### src/rtl/text_pkg.sv
// text_pkg: shared control codes, default screen geometry and FSM encoding for text_writer.
package text_pkg;
    localparam int DEF_COLS = 40;
    localparam int DEF_ROWS = 30;
    localparam logic [7:0] CHR_BS    = 8'h08;
    localparam logic [7:0] CHR_LF    = 8'h0A;
    localparam logic [7:0] CHR_FF    = 8'h0C;
    localparam logic [7:0] CHR_CR    = 8'h0D;
    localparam logic [7:0] CHR_SPACE = 8'h20;
    localparam logic [7:0] CHR_TILDE = 8'h7E;
    typedef enum logic [1:0] {CLR_ALL, IDLE, CLR_ROW} state_t;
    function automatic logic is_printable(input logic [7:0] c);
        return c >= CHR_SPACE && c <= CHR_TILDE;
    endfunction
endpackage

### src/rtl/cursor_tracker.sv
// cursor_tracker: holds the text cursor and the RAM base address of its row, wrapping at COLS/ROWS.
module cursor_tracker
    import text_pkg::*;
#(
    parameter int COLS   = DEF_COLS,
    parameter int ROWS   = DEF_ROWS,
    parameter int ADDR_W = 11
) (
    input  logic              clk_i,
    input  logic              rst_ni,
    input  logic              inc_i,
    input  logic              dec_i,
    input  logic              home_col_i,
    input  logic              next_row_i,
    input  logic              home_all_i,
    output logic [5:0]        col_o,
    output logic [4:0]        row_o,
    output logic [ADDR_W-1:0] row_base_o
);
    logic [5:0]        col_q, col_d;
    logic [4:0]        row_q, row_d;
    logic [ADDR_W-1:0] rb_q, rb_d;
    logic              last_col, last_row, adv;
    assign last_col = col_q == 6'(COLS - 1);
    assign last_row = row_q == 5'(ROWS - 1);
    // a printable in the last column advances the row just like LF
    assign adv      = next_row_i || (inc_i && last_col);
    always_comb begin
        col_d = (home_all_i || adv || home_col_i) ? '0 :
                inc_i ? col_q + 6'd1 :
                (dec_i && col_q != '0) ? col_q - 6'd1 : col_q;
        row_d = (home_all_i || (adv && last_row)) ? '0 : adv ? row_q + 5'd1 : row_q;
        rb_d  = (home_all_i || (adv && last_row)) ? '0 : adv ? rb_q + ADDR_W'(COLS) : rb_q;
    end
    always_ff @(posedge clk_i or negedge rst_ni) begin
        if (!rst_ni) begin
            col_q <= '0;
            row_q <= '0;
            rb_q  <= '0;
        end else begin
            col_q <= col_d;
            row_q <= row_d;
            rb_q  <= rb_d;
        end
    end
    assign col_o      = col_q;
    assign row_o      = row_q;
    assign row_base_o = rb_q;
endmodule

### src/rtl/text_writer.sv
// text_writer: terminal-style byte sink driving the character RAM write port, with cursor,
// control codes and full/row blanking sequences.
module text_writer
    import text_pkg::*;
#(
    parameter int COLS   = DEF_COLS,
    parameter int ROWS   = DEF_ROWS,
    parameter int ADDR_W = 11,
    parameter int DATA_W = 8
) (
    input  logic              px_clk,
    input  logic              rst_n,
    input  logic [DATA_W-1:0] in_data,
    input  logic              in_valid,
    output logic              in_ready,
    output logic              write_en,
    output logic [ADDR_W-1:0] waddr,
    output logic [DATA_W-1:0] wdata,
    output logic [5:0]        cursor_col,
    output logic [4:0]        cursor_row,
    output logic              busy
);
    localparam logic [ADDR_W-1:0] LAST_ALL = ADDR_W'(COLS * ROWS - 1);
    localparam logic [ADDR_W-1:0] LAST_ROW = ADDR_W'(COLS - 1);

    state_t              state_q, state_d;
    logic [ADDR_W-1:0]   cnt_q, cnt_d, waddr_q, waddr_d, row_base;
    logic [DATA_W-1:0]   wdata_q, wdata_d;
    logic                we_q, we_d;
    logic [5:0]          col;
    logic [4:0]          row;
    logic                accept, prt, is_cr, is_lf, is_bs, is_ff, wrap, clr_done;
    logic                inc, dec, home_col, next_row, home_all;

    assign accept   = in_valid && state_q == IDLE;
    assign prt      = is_printable(in_data);
    assign is_cr    = in_data == CHR_CR;
    assign is_lf    = in_data == CHR_LF;
    assign is_bs    = in_data == CHR_BS;
    assign is_ff    = in_data == CHR_FF;
    assign wrap     = prt && col == 6'(COLS - 1);
    assign clr_done = (state_q == CLR_ALL) ? cnt_q == LAST_ALL : cnt_q == LAST_ROW;

    cursor_tracker #(.COLS(COLS), .ROWS(ROWS), .ADDR_W(ADDR_W)) u_cursor (
        .clk_i      (px_clk),
        .rst_ni     (rst_n),
        .inc_i      (inc),
        .dec_i      (dec),
        .home_col_i (home_col),
        .next_row_i (next_row),
        .home_all_i (home_all),
        .col_o      (col),
        .row_o      (row),
        .row_base_o (row_base)
    );

    always_ff @(posedge px_clk or negedge rst_n) begin
        if (!rst_n) begin
            state_q <= CLR_ALL;
            cnt_q   <= '0;
            we_q    <= 1'b0;
            waddr_q <= '0;
            wdata_q <= '0;
        end else begin
            state_q <= state_d;
            cnt_q   <= cnt_d;
            we_q    <= we_d;
            waddr_q <= waddr_d;
            wdata_q <= wdata_d;
        end
    end

    always_comb begin
        state_d = (state_q != IDLE) ? (clr_done ? IDLE : state_q) :
                  !accept ? IDLE :
                  (wrap || is_lf) ? CLR_ROW :
                  is_ff ? CLR_ALL : IDLE;
    end

    always_comb begin
        cnt_d    = (state_q != IDLE && !clr_done) ? cnt_q + 1'b1 : '0;
        inc      = accept && prt;
        dec      = accept && is_bs && col != '0;
        home_col = accept && is_cr;
        next_row = accept && is_lf;
        home_all = state_q == CLR_ALL && clr_done;
        we_d     = state_q != IDLE || inc || dec;
        // row_base already points at the new row by the time CLR_ROW runs
        waddr_d  = (state_q == CLR_ALL) ? cnt_q :
                   (state_q == CLR_ROW) ? row_base + cnt_q :
                   row_base + ADDR_W'(dec ? col - 6'd1 : col);
        wdata_d  = inc ? in_data : DATA_W'(CHR_SPACE);
    end

    assign in_ready   = state_q == IDLE;
    assign busy       = state_q != IDLE;
    assign write_en   = we_q;
    assign waddr      = waddr_q;
    assign wdata      = wdata_q;
    assign cursor_col = col;
    assign cursor_row = row;
endmodule

### config.mk
export PLATFORM = asap7
export DESIGN_NAME = text_writer
export DESIGN_NICKNAME = d
export VERILOG_FILES = /design/src/rtl/text_pkg.sv /design/src/rtl/cursor_tracker.sv /design/src/rtl/text_writer.sv
export SDC_FILE = /design/constraint.sdc
export NUM_CORES = 1
export LEC_CHECK = 0
export ABC_AREA = 1
export BUFFER_PORTS_ARGS = -buffer_cell BUFx4_ASAP7_75t_R
export CORE_ASPECT_RATIO = 1.5
export CORE_MARGIN = 1.5
export CORE_UTILIZATION = 55
export CORNER = BC
export DETAILED_ROUTE_END_ITERATION = 7
export GPL_ROUTABILITY_DRIVEN = 0
export MAX_ROUTING_LAYER = M5
export PLACE_DENSITY = 0.76
export SLEW_MARGIN = 0
export SYNTH_ARGS = -nofsm -noshare
export SYNTH_HDL_FRONTEND = slang
export SYNTH_HIERARCHICAL = 1
export SYNTH_MINIMUM_KEEP_SIZE = 0
export SYNTH_SLANG_ARGS = --single-unit
### constraint.sdc
# times in ps, capacitances in fF
create_clock -name px_clk -period 665 [get_ports px_clk]
set_input_delay 33.25 -clock px_clk [delete_from_list [all_inputs] [get_ports px_clk]]
set_output_delay 33.25 -clock px_clk [all_outputs]
set_load 1 [all_outputs]
# --- Word level (Yosys, flattened, before mapping) ---
# Index checks and enable logic that the tools add are counted.
totals:
  out_inout_bits: 33
  inputBits: 11
  elab_cells: 73
  ff_bits: 55
op_classes:
  addsub: 8
  order_cmp: 2
  muxes: 18
  n_eq_ne: 12
  reduce_logical: 25
ops:
  columns: ["op", "count"]
  rows:
  - ["$mux W11", 6]
  - ["$eq A8 B4 Y1 const B", 4]
  - ["$add A11 B11 Y11", 2]
  - ["$mux W6", 3]
  - ["$logic_and A1 B1 Y1", 13]
  - ["$add A11 B1 Y11 const B", 1]
  - ["$add A11 B6 Y11 const B", 1]
  - ["$eq A11 B11 Y1 const B", 1]
  - ["$eq A11 B6 Y1 const B", 1]
  - ["$mux W5", 2]
  - ["$ge A8 B6 Y1 const B", 1]
  - ["$le A8 B7 Y1 const B", 1]
  - ["$mux W2", 4]
  - ["$mux W8", 1]
  - ["$logic_or A1 B1 Y1", 7]
  - ["$sub A6 B1 Y7 const B", 1]
  - ["$add A6 B1 Y6 const B", 1]
  - ["$eq A6 B6 Y1 const B", 1]
  - ["$reduce_bool A6 Y1", 1]
  - ["$sub A6 B1 Y6 const B", 1]
  - ["$add A5 B1 Y5 const B", 1]
  - ["$eq A5 B5 Y1 const B", 1]
  - ["$ne A2 B1 Y1 const B", 2]
  - ["$reduce_bool A3 Y1", 1]
  - ["6 further kinds", 7]

# --- Longest topological paths before layout ---
# Gate-level depths: netlist of run 1.
depth:
  depth_word: 8
  ltp_mapped: 17
  depth_no_buf: 16

# --- Hierarchy ---
# Netlist of run 1, hierarchy kept.
modules_own_cells:
  columns: ["mod", "seq_area_each_um2", "cells_per_inst", "n_inst", "area_per_inst_um2"]
  rows:
  - ["text_writer", 12.131, 356, 1, 42.122]
  - ["cursor_tracker", 7.203, 168, 1, 20.922]

# --- Least setup slack after synthesis of run 1 ---
# Ideal clock, no wire load.
synth_path:
  kind: "flip-flop to flip-flop"
  startpoint: "register state_q[1]"
  endpoint: "register u_cursor.col_q[0], in the netlist u_cursor/col_o[0]"
  path_stages_with_launch: 14
  path_buffers: 1
  setup_slack_ps: 372.7
  arrival_time_ps: 285.6
  setup_ps: 6.6
  t_required_ps: 658.4
  synth_period_minus_slack_ps: 292.3
  path_cell_list: "DFFASRHQNx1 > BUFx3 > AND2x2 > INVx1 > AO21x1 > AND5x1 > AND3x1 > NOR2x1 > INVx1 > AOI21x1 > NAND2x1 > NOR2x1 > NAND2x1 > OAI21x1"
synth_via:
  word_cells_on_any_way: 18
  cone_classes: "eq/ne: 1; mux: 3; reduce/logical: 14"
synth_lines:
  columns: ["item", "line", "source"]
  rows:
  - ["start, declared", "text_writer.sv:26", "state_t state_q, state_d;"]
  - ["start signal, assigned", "text_writer.sv:65", "state_q <= state_d;"]
  - ["$logic_not A2 Y1 *", "text_writer.sv:42, text_writer.sv:86", null]
  - ["$mux W1", "text_writer.sv:42", "assign clr_done = (state_q == CLR_ALL) ? cnt_q == LAST_ALL : cnt_q == LAST_ROW;"]
  - ["$logic_and A1 B1 Y1 *", "text_writer.sv:86", "home_all = state_q == CLR_ALL && clr_done;"]
  - ["named net home_all", "text_writer.sv:33", "logic inc, dec, home_col, next_row, home_all;"]
  - ["$logic_or A1 B1 Y1 * (2 in a row)", "cursor_tracker.sv:29", "col_d = (home_all_i || adv || home_col_i) ? '0 :"]
  - ["$reduce_bool A3 Y1 (no source line) or $mux W6 (tied branches)", null, null]
  - ["end signal, assigned", "cursor_tracker.sv:41", "col_q <= col_d;"]
  - ["end, declared", "cursor_tracker.sv:20", "logic [5:0] col_q, col_d;"]
# Mark *: on every way through the listed nets, which the timed path passes. The rest lies on a longest branch.
# A chain may end at the register's enable or synchronous reset.

# --- Final worst setup path of run 1 ---
layout_path:
  startpoint: "register state_q[0]"
  endpoint: "register u_cursor.col_q[0], in the netlist u_cursor/col_o[0]"
# Same word-level chain as after synthesis.

==> results of run 1 <==
## per-stage QoR
step	util (%)	hold slack, ps
after floorplan	-	16.35
after global placement	63.10	43.15
after detailed placement	63.10	44.58
after CTS	64.03	1.779
after global routing	64.03	1.591
final	64.03	0.5951
## where the power goes
group,switching (mW),internal (mW),leakage [nW]
clock network,0.0443,0.0225,0.643
logic,0.174,0.136,34.2
registers,0.0200,0.109,5.64
## area by class of cell
cell class                      instances  area (sq um)
Clock buffer                            5        0.5103
Clock inverter                          3        0.5395
Fill cell                             655         40.53
Inverter                              111         5.030
Multi-Input combinational cell        343         37.24
Sequential cell                        51         19.33
Tap cell                               96         2.799
Tie cell                               55         2.406
Timing Repair Buffer                   42         4.287
## flip-flops by register name, summed over array words and instances, names as in the netlist
signal	flops
cnt_q	11
waddr	11
u_cursor/row_base_o	8
wdata	7
u_cursor/col_o	6
u_cursor/row_o	5
state_q	2
write_en	1
## routing by layer
layer / GRT usage, % / part of all wire (%) / vias to the layer above
M6: - / 0 / 0
M2: 15.80 / 33 / 2325
M3: 17.83 / 57 / 169
M1: - / - / 1741
M5: 1.734 / 2.7 / 0
M4: 1.294 / 6.9 / 31
M7: - / 0 / -
## cells in the final DEF, fill, tap and decap left out, types with 2 or more instances in the layout
cell	n
INVx1	103
NOR2x1	56
NAND2x1	56
DFFASRHQNx1	51
TIEHIx1	51
BUFx4	47
AND3x1	39
OAI21x1	38
AOI21x1	27
AO21x1	26
XOR2x2	21
AND2x2	19
NOR3x1	9
NAND3x1	9
OA21x2	7
INVx3	4
NAND2x2	4
INVx2	4
TIELOx1	4
AND4x1	3
AND5x1	3
AO21x2	3
OAI22x1	3
AND3x2	3
NAND3x2	2
NOR2x2	2
XNOR2x1	2
FAx1	2
XNOR2x2	2
## cell families (layout without fill, tap and decap cells)
kind of cell | Yosys count | after routing | share of synthesized area (%)
flip-flops | 51 | 51 | 30.67
adder cells (fa/ha/maj) | 2 | 2 | 0.6475
other | 4 | 55 | 0.2775
AND/OR/NAND/NOR | 207 | 207 | 32.63
AO/OA/AOI/OAI | 108 | 108 | 19.10
buffers and inverters | 126 | 161 | 9.991
XOR/XNOR | 26 | 26 | 6.684
## how the worst min path moves through the flow
stage / startpoint / endpoint / cells past startpoint
global placement: u_cursor/row_base_o[8] / u_cursor/row_base_o[8] / 1
CTS: in_data[6] / wdata[6] / 2
floorplan: rst_n / cnt_q[0] / 0
detailed placement: u_cursor/row_base_o[8] / u_cursor/row_base_o[8] / 1
global route: in_data[6] / wdata[6] / 2
finish: rst_n / wdata[0] / 1
==> results.sh, run 1 <==
export IMPL_reg2reg_to="u_cursor/col_o[0]"
export IMPL_cts_sinks=51
export IMPL_cts_root_buf="BUFx4"
export IMPL_outcome="finished, final reports clean"
export IMPL_first_global_vias=4251
export IMPL_syn_area_sq_um=63.04
export IMPL_die_height_um=16.11
export IMPL_grt_first_pass_wirelength_um=1932
export IMPL_dr_wl_m3_um=648
export IMPL_reg2reg_from="state_q[0]"
export IMPL_synth_top_area_share_pct=30.67
export IMPL_end_kind="flop"
export IMPL_path_depth=12
export IMPL_fin_nets=622
export IMPL_die_area_sq_um=189.2
export IMPL_regToRegSetupSlack_ps=314
export IMPL_hold_viol=0
export IMPL_drv_slew=0
export IMPL_clk_path_buf_depth=2
export IMPL_synth_seq_cells=51
export IMPL_htreeDepth=2
export IMPL_boundaryPins=44
export IMPL_ys_types=38
export IMPL_worstSetupStartpointType="flop"
export IMPL_grt_max_degree=52
export IMPL_dr_wl_m4_um=78
export IMPL_crit_buf_inv=2
export IMPL_cp_required_ps=708
export IMPL_vdd_drop_max_uv=2730
export IMPL_grt_usage_pct=9.972
export IMPL_path_clk_slew_ps=23
export IMPL_setup_slack_ps=314.3
export IMPL_rsz0062_at_grt="false"
export IMPL_crit_arrival_ps=394
export IMPL_yosys_area_top_type="DFFASRHQNx1"
export IMPL_cp_cell_sequence="AND2x2 -> INVx1 -> AO21x1 -> AND5x1 -> AND3x1 -> NOR2x1 -> INVx1 -> AOI21x1 -> NAND2x1 -> NOR2x1 -> NAND2x1 -> OAI21x1"
export IMPL_drt_wl_total_um=1136
export IMPL_synthTopCellsByArea="DFFASRHQNx1, NAND2x1, NOR2x1"
export IMPL_grt_ovfl_total=0
export IMPL_cellPowerDensity_nw_per_um2=7002
export IMPL_relSlewSlack_pct=63.22
export IMPL_wl_m2_um=377
export IMPL_clock_latency_ps=48
export IMPL_clock_skew_ps=5.651
export IMPL_yosysWarnings=33
export IMPL_placed_cell_area_sq_um=71.09
export IMPL_max_cap_violations=0
export IMPL_dr_pass1_iters=2
export IMPL_numCtsBuffers=5
export IMPL_antenna_cells=0
export IMPL_cts_setup_buffers=0
export IMPL_cp_slowest_cell="DFFASRHQNx1"
export IMPL_avgRoutedWirePerCell_um=1.609
export IMPL_tightest_slew_ps=117.7
export IMPL_synth_most_common_cell="INVx1"
export IMPL_synthFlopType="DFFASRHQNx1"
export IMPL_die_w_um=11.74
export IMPL_final_cells=706
export IMPL_fin_crit_ps=350.7
export IMPL_timing_final_crit_share_pct=52.74
export IMPL_coreArea_sq_um=112.7
export IMPL_crit_start="state_q[0]"
export IMPL_netlist_instances=524
export IMPL_drt_initial_drc_count=92
export IMPL_totalNegativeSetupSlack_ps=0
export IMPL_pre_cts_ws_ps=316.3
export IMPL_num_vias=4266
export IMPL_drive_gt1_share_pct=20.33
export IMPL_path_class="reg2reg"
export IMPL_syn_avg_cell_area_sq_um=0.1203
export IMPL_cp_endpoint="u_cursor/col_o[0]"
export IMPL_drcViolationCount=0
export IMPL_post_cts_resized=0
export IMPL_fp_row_count=48
export IMPL_area_growth_pct=14.43
export IMPL_cts_hold_fix_buffers=0
export IMPL_drt_vias_per_instance=6.042
export IMPL_rr_worst_depth=12
export IMPL_path_delay_family="simple AND/OR/NAND/NOR gates"
export IMPL_cpPeakStageDelay_ps=76
export IMPL_yosys_top_cells_count="INVx1, NAND2x1, NOR2x1"
export IMPL_port_buffers=42
export IMPL_detailedPlacementHpwl_um=942.7
export IMPL_antenna_left=0
export IMPL_path_max_fanout=14
export IMPL_leakagePower_nw=40.53
export IMPL_cts_tree="done"
export IMPL_max_freq_ghz=2.852
export IMPL_total_power_mw=0.5051
export IMPL_start_util_pct=55.95
export IMPL_setup_viol=0
export IMPL_ys_seq_area_share_pct=30.67
export IMPL_fin_area_sq_um=72.14
export IMPL_post_place_cells=698
export IMPL_min_path_type="in2async"
export IMPL_ys_async_sr_fraction_pct=100.0
Note: power is estimated with default switching activity, not from simulation.
==> inputs of run 2 (changes only) <==
==> constraint.sdc (replaced) <==
# times in ps, capacitances in fF
create_clock -name px_clk -period 360 [get_ports px_clk]
set_input_delay 18 -clock px_clk [delete_from_list [all_inputs] [get_ports px_clk]]
set_output_delay 18 -clock px_clk [all_outputs]
set_load 1 [all_outputs]
==> results.sh, run 2 (synthesized netlist as in run 1, its figures left out) <==
export IMPL_leakagePower_nw=41.78
export IMPL_cts_root_buf="BUFx4"
export IMPL_min_path_type="in2reg"
export IMPL_clock_skew_ps=3.299
export IMPL_grt_first_pass_wirelength_um=1985
export IMPL_pre_cts_ws_ps=57.38
export IMPL_drt_initial_drc_count=97
export IMPL_die_area_sq_um=189.2
export IMPL_die_height_um=16.11
export IMPL_multiInputGateArea_sq_um=37.24
export IMPL_crit_arrival_ps=342
export IMPL_end_kind="flop"
export IMPL_totalNegativeSetupSlack_ps=0
export IMPL_die_w_um=11.74
export IMPL_final_common_cell="INVx1"
export IMPL_path_max_fanout=12
export IMPL_grt_max_degree=37
export IMPL_grt_ovfl_total=0
export IMPL_first_global_vias=4347
export IMPL_cts_sinks=51
export IMPL_fin_crit_ps=307.8
export IMPL_avgRoutedWirePerCell_um=1.613
export IMPL_setup_viol=0
export IMPL_vdd_drop_max_uv=5504
export IMPL_max_freq_ghz=3.249
export IMPL_area_growth_pct=16.49
export IMPL_outcome="finished, final reports clean"
export IMPL_dr_pass1_iters=2
export IMPL_drt_wl_total_um=1171
export IMPL_clock_latency_ps=46
export IMPL_cts_tree="done"
export IMPL_drcViolationCount=0
export IMPL_placed_cell_area_sq_um=71.70
export IMPL_regArea_sq_um=19.33
export IMPL_setup_slack_ps=52.18
export IMPL_fp_row_count=48
export IMPL_clk_path_buf_depth=2
export IMPL_drt_vias_per_instance=6.094
export IMPL_final_cells=726
export IMPL_start_util_pct=55.95
export IMPL_drive_gt1_share_pct=22.86
export IMPL_cp_required_ps=394
export IMPL_detailedPlacementHpwl_um=965.5
export IMPL_boundaryPins=44
export IMPL_num_vias=4424
export IMPL_hold_viol=0
export IMPL_coreArea_sq_um=112.7
export IMPL_antenna_cells=0
export IMPL_numCtsBuffers=5
export IMPL_htreeDepth=2
export IMPL_timing_final_crit_share_pct=85.51
export IMPL_n_fill_cell=654
export IMPL_antenna_left=0
export IMPL_rsz0062_at_grt="false"
export IMPL_tightest_slew_ps=78.59
export IMPL_fin_nets=642
export IMPL_drv_slew=0
export IMPL_grt_usage_pct=10.34
export IMPL_port_buffers=42
export IMPL_final_cell_mix="INVx1, NOR2x1, NAND2x1"
export IMPL_max_cap_violations=0
export IMPL_path_clk_slew_ps=23
export IMPL_regToRegSetupSlack_ps=52
export IMPL_worstSetupStartpointType="flop"
export IMPL_cts_setup_buffers=0
export IMPL_path_class="reg2reg"
export IMPL_cellPowerDensity_nw_per_um2=12760
export IMPL_fin_area_sq_um=73.44
export IMPL_post_place_cells=705
export IMPL_relSlewSlack_pct=75.44
run 2: cell types whose count changed in the layout (fill, tap and decap cells not counted), sizes merged:
cell,previous run,this run
CKINVDC,1,0
BUF,47,67
INV,113,114
run 2: power by group:
group / switching [mW] / internal, mW
combinational: 0.335 / 0.258
sequential: 0.0243 / 0.201
clock: 0.0779 / 0.0400
run 2: per-stage QoR:
stage                     hold WS (ps)  power (mW)  util, %
after floorplan                  1.097      0.7268        -
after global placement           37.01      0.8144    63.64
after detailed placement         37.01      0.8208    63.64
after CTS                       0.9768      0.9391    65.18
after global routing            0.2930      0.9764    65.18
final                            1.934      0.9372    65.18
run 2: area by class of cell:
cell class / count / area share (%)
multi-input cells: 343 / 50.70
flip-flops and latches: 51 / 26.33
repair buffers: 62 / 7.961
inverters: 111 / 6.849
well taps: 96 / 3.812
tie cells: 55 / 3.276
clock buffers: 5 / 0.6949
clock inverters: 3 / 0.3772
run 2: layer usage:
layer / track usage (%) / routed length [um] / vias to the layer above / share of wire (%)
M1: - / - / 1781 / -
M2: 16.06 / 376 / 2424 / 32
M3: 18.64 / 678 / 186 / 58
M4: 1.379 / 81 / 33 / 6.9
M5: 1.925 / 34 / 0 / 2.9
M6: - / 0 / 0 / 0
M7: - / 0 / - / 0
run 2: worst paths after layout:
path,cells after the start,from,end
setup / recovery,10,state_q[1],u_cursor/col_o[1]
hold / removal,3,in_data[3],wdata[3]
setup reg to reg,10,state_q[1],u_cursor/col_o[1]
hold reg to reg,1,u_cursor/row_base_o[8],u_cursor/row_base_o[8]
max in group asynchronous,4,rst_n,u_cursor/row_base_o[3]
min in group asynchronous,3,rst_n,waddr[2]
run 2: critical path, stage by stage (launching register included):
cell	delay, ps
DFFASRHQNx1	61
NAND3x2	29
NOR3x1	26
AND2x2	42
INVx3	19
NOR2x1	11
NAND2x1	12
OAI21x1	29
NOR2x1	21
NAND2x1	24
OAI22x1	16
run 2: timing repair:
item | 4_1_cts | 5_1_grt
hold buffers | 13 | 0
setup endpoints to repair | 0 | 0
hold endpoints to repair | 58 | 0
gates resized for setup | 0 | 0
==> inputs of run 3 (changes only) <==
--- a/config.mk
+++ b/config.mk
@@ -11,6 +11,7 @@
 export CORE_MARGIN = 1.5
 export CORE_UTILIZATION = 55
 export CORNER = BC
+export CTS_BUF_LIST = BUFx8_ASAP7_75t_R
 export DETAILED_ROUTE_END_ITERATION = 7
 export GPL_ROUTABILITY_DRIVEN = 0
 export MAX_ROUTING_LAYER = M5
==> results.sh, run 3 (synthesized netlist as in run 1, its figures left out) <==
export IMPL_timing_final_crit_share_pct=85.15
export IMPL_cts_setup_buffers=0
export IMPL_start_util_pct=55.95
export IMPL_path_clk_slew_ps=16
export IMPL_total_power_mw=0.9697
export IMPL_crit_start="state_q[1]"
export IMPL_n_fill_cell=656
export IMPL_boundaryPins=44
export IMPL_max_cap_violations=0
export IMPL_regToRegSetupSlack_ps=53
export IMPL_drv_slew=0
export IMPL_tightest_slew_ps=101.1
export IMPL_numCtsBuffers=5
export IMPL_antenna_left=0
export IMPL_cts_hold_fix_buffers=8
export IMPL_clock_skew_ps=2.928
export IMPL_cpPeakStageDelay_ps=59
export IMPL_avgRoutedWirePerCell_um=1.626
export IMPL_setup_slack_ps=53.45
export IMPL_drt_vias_per_instance=6.139
export IMPL_port_buffers=42
export IMPL_min_path_type="in2async"
export IMPL_hold_viol=0
export IMPL_fin_nets=637
export IMPL_relSlewSlack_pct=68.40
export IMPL_cp_required_ps=386
export IMPL_vdd_drop_max_uv=4604
export IMPL_drt_initial_drc_count=55
export IMPL_setup_viol=0
export IMPL_grt_first_pass_wirelength_um=1985
export IMPL_area_growth_pct=16.49
export IMPL_crit_arrival_ps=332
export IMPL_die_height_um=16.11
export IMPL_rsz0062_at_grt="false"
export IMPL_num_vias=4426
export IMPL_cts_sinks=51
export IMPL_outcome="finished, final reports clean"
export IMPL_clk_path_buf_depth=2
export IMPL_grt_max_degree=52
export IMPL_max_freq_ghz=3.262
export IMPL_coreArea_sq_um=112.7
export IMPL_final_cell_mix="INVx1, NOR2x1, NAND2x1"
export IMPL_placed_cell_area_sq_um=71.70
export IMPL_cp_slowest_cell="DFFASRHQNx1"
export IMPL_final_common_cell="INVx1"
export IMPL_htreeDepth=2
export IMPL_cts_root_buf="BUFx8"
export IMPL_pre_cts_ws_ps=57.38
export IMPL_fin_crit_ps=306.5
export IMPL_grt_usage_pct=10.36
export IMPL_post_cts_resized=0
export IMPL_clock_latency_ps=39
export IMPL_postLayoutCoreUtil_pct=65.18
export IMPL_cp_endpoint="u_cursor/col_o[1]"
export IMPL_drive_gt1_share_pct=22.24
export IMPL_path_delay_family="simple AND/OR/NAND/NOR gates"
export IMPL_reg2reg_to="u_cursor/col_o[1]"
export IMPL_leakagePower_nw=41.94
export IMPL_cp_cell_sequence="NAND3x2 -> NOR3x1 -> AND2x2 -> INVx3 -> NOR2x1 -> NAND2x1 -> OAI21x1 -> NOR2x1 -> NAND2x1 -> OAI22x1"
export IMPL_detailedPlacementHpwl_um=965.5
export IMPL_cellPowerDensity_nw_per_um2=13200
export IMPL_rr_worst_depth=10
export IMPL_end_kind="flop"
export IMPL_fp_row_count=48
export IMPL_grt_ovfl_total=0
export IMPL_cts_tree="done"
export IMPL_dr_pass1_iters=2
export IMPL_path_max_fanout=12
export IMPL_drt_wl_total_um=1172
export IMPL_drcViolationCount=0
export IMPL_worstSetupStartpointType="flop"
export IMPL_path_class="reg2reg"
export IMPL_reg2reg_from="state_q[1]"
export IMPL_die_area_sq_um=189.2
export IMPL_die_w_um=11.74
export IMPL_fin_area_sq_um=73.44
export IMPL_antenna_cells=0
export IMPL_path_depth=10
export IMPL_first_global_vias=4356
export IMPL_crit_buf_inv=1
export IMPL_totalNegativeSetupSlack_ps=0
[run 3: cell types whose count changed in the layout (fill, tap and decap cells not counted)]
cell   delta
BUFx2     -5
BUFx4     -5
BUFx8     +5
[run 3: metal layers]
| layer | vias to the layer above | global-route usage [%] | routed length, um |
|---|---|---|---|
| M4 | 35 | 1.506 | 77 |
| M1 | 1771 | - | - |
| M7 | - | - | 0 |
| M5 | 0 | 1.925 | 35 |
| M3 | 192 | 18.67 | 677 |
| M2 | 2428 | 16.00 | 382 |
| M6 | 0 | - | 0 |
[run 3: how the worst min path moves through the flow]
stage	start	endpoint	depth (start not counted)
finish	rst_n	wdata[0]	2
global placement	in_data[6]	wdata[6]	2
global route	rst_n	wdata[0]	2
detailed placement	rst_n	wdata[0]	1
CTS	rst_n	wdata[0]	2
floorplan	rst_n	cnt_q[0]	0
[run 3: report_power, final]
part	switching, mW	leakage, nW	internal [mW]
Combinational	0.335	35.3	0.257
Sequential	0.0243	5.64	0.203
Clock	0.0815	0.973	0.0693
[run 3: metrics by stage]
step	std cells	hold slack (ps)
detailed placement	705	37.01
global route	721	4.676
CTS	721	6.012
floorplan	575	1.097
finish	721	3.784
global placement	705	37.01
[run 3: worst register-to-register path, stage delays in order (launching register included)]
cell and delay, ps:
DFFASRHQNx1 59, NAND3x2 30, NOR3x1 27, AND2x2 42, INVx3 22, NOR2x1 12, NAND2x1 12, OAI21x1 30
NOR2x1 21, NAND2x1 24, OAI22x1 17
[run 3: area by class of cell]
cell class              instances  area, sq um  share of cell area [%]
multi-input cells             343        37.24                   50.70
well taps                      96        2.799                   3.812
repair buffers                 57        5.482                   7.465
clock buffers                   5       0.8748                   1.191
inverters                     111        5.030                   6.849
flip-flops and latches         51        19.33                   26.33
tie cells                      55        2.406                   3.276
clock inverters                 3       0.2770                  0.3772
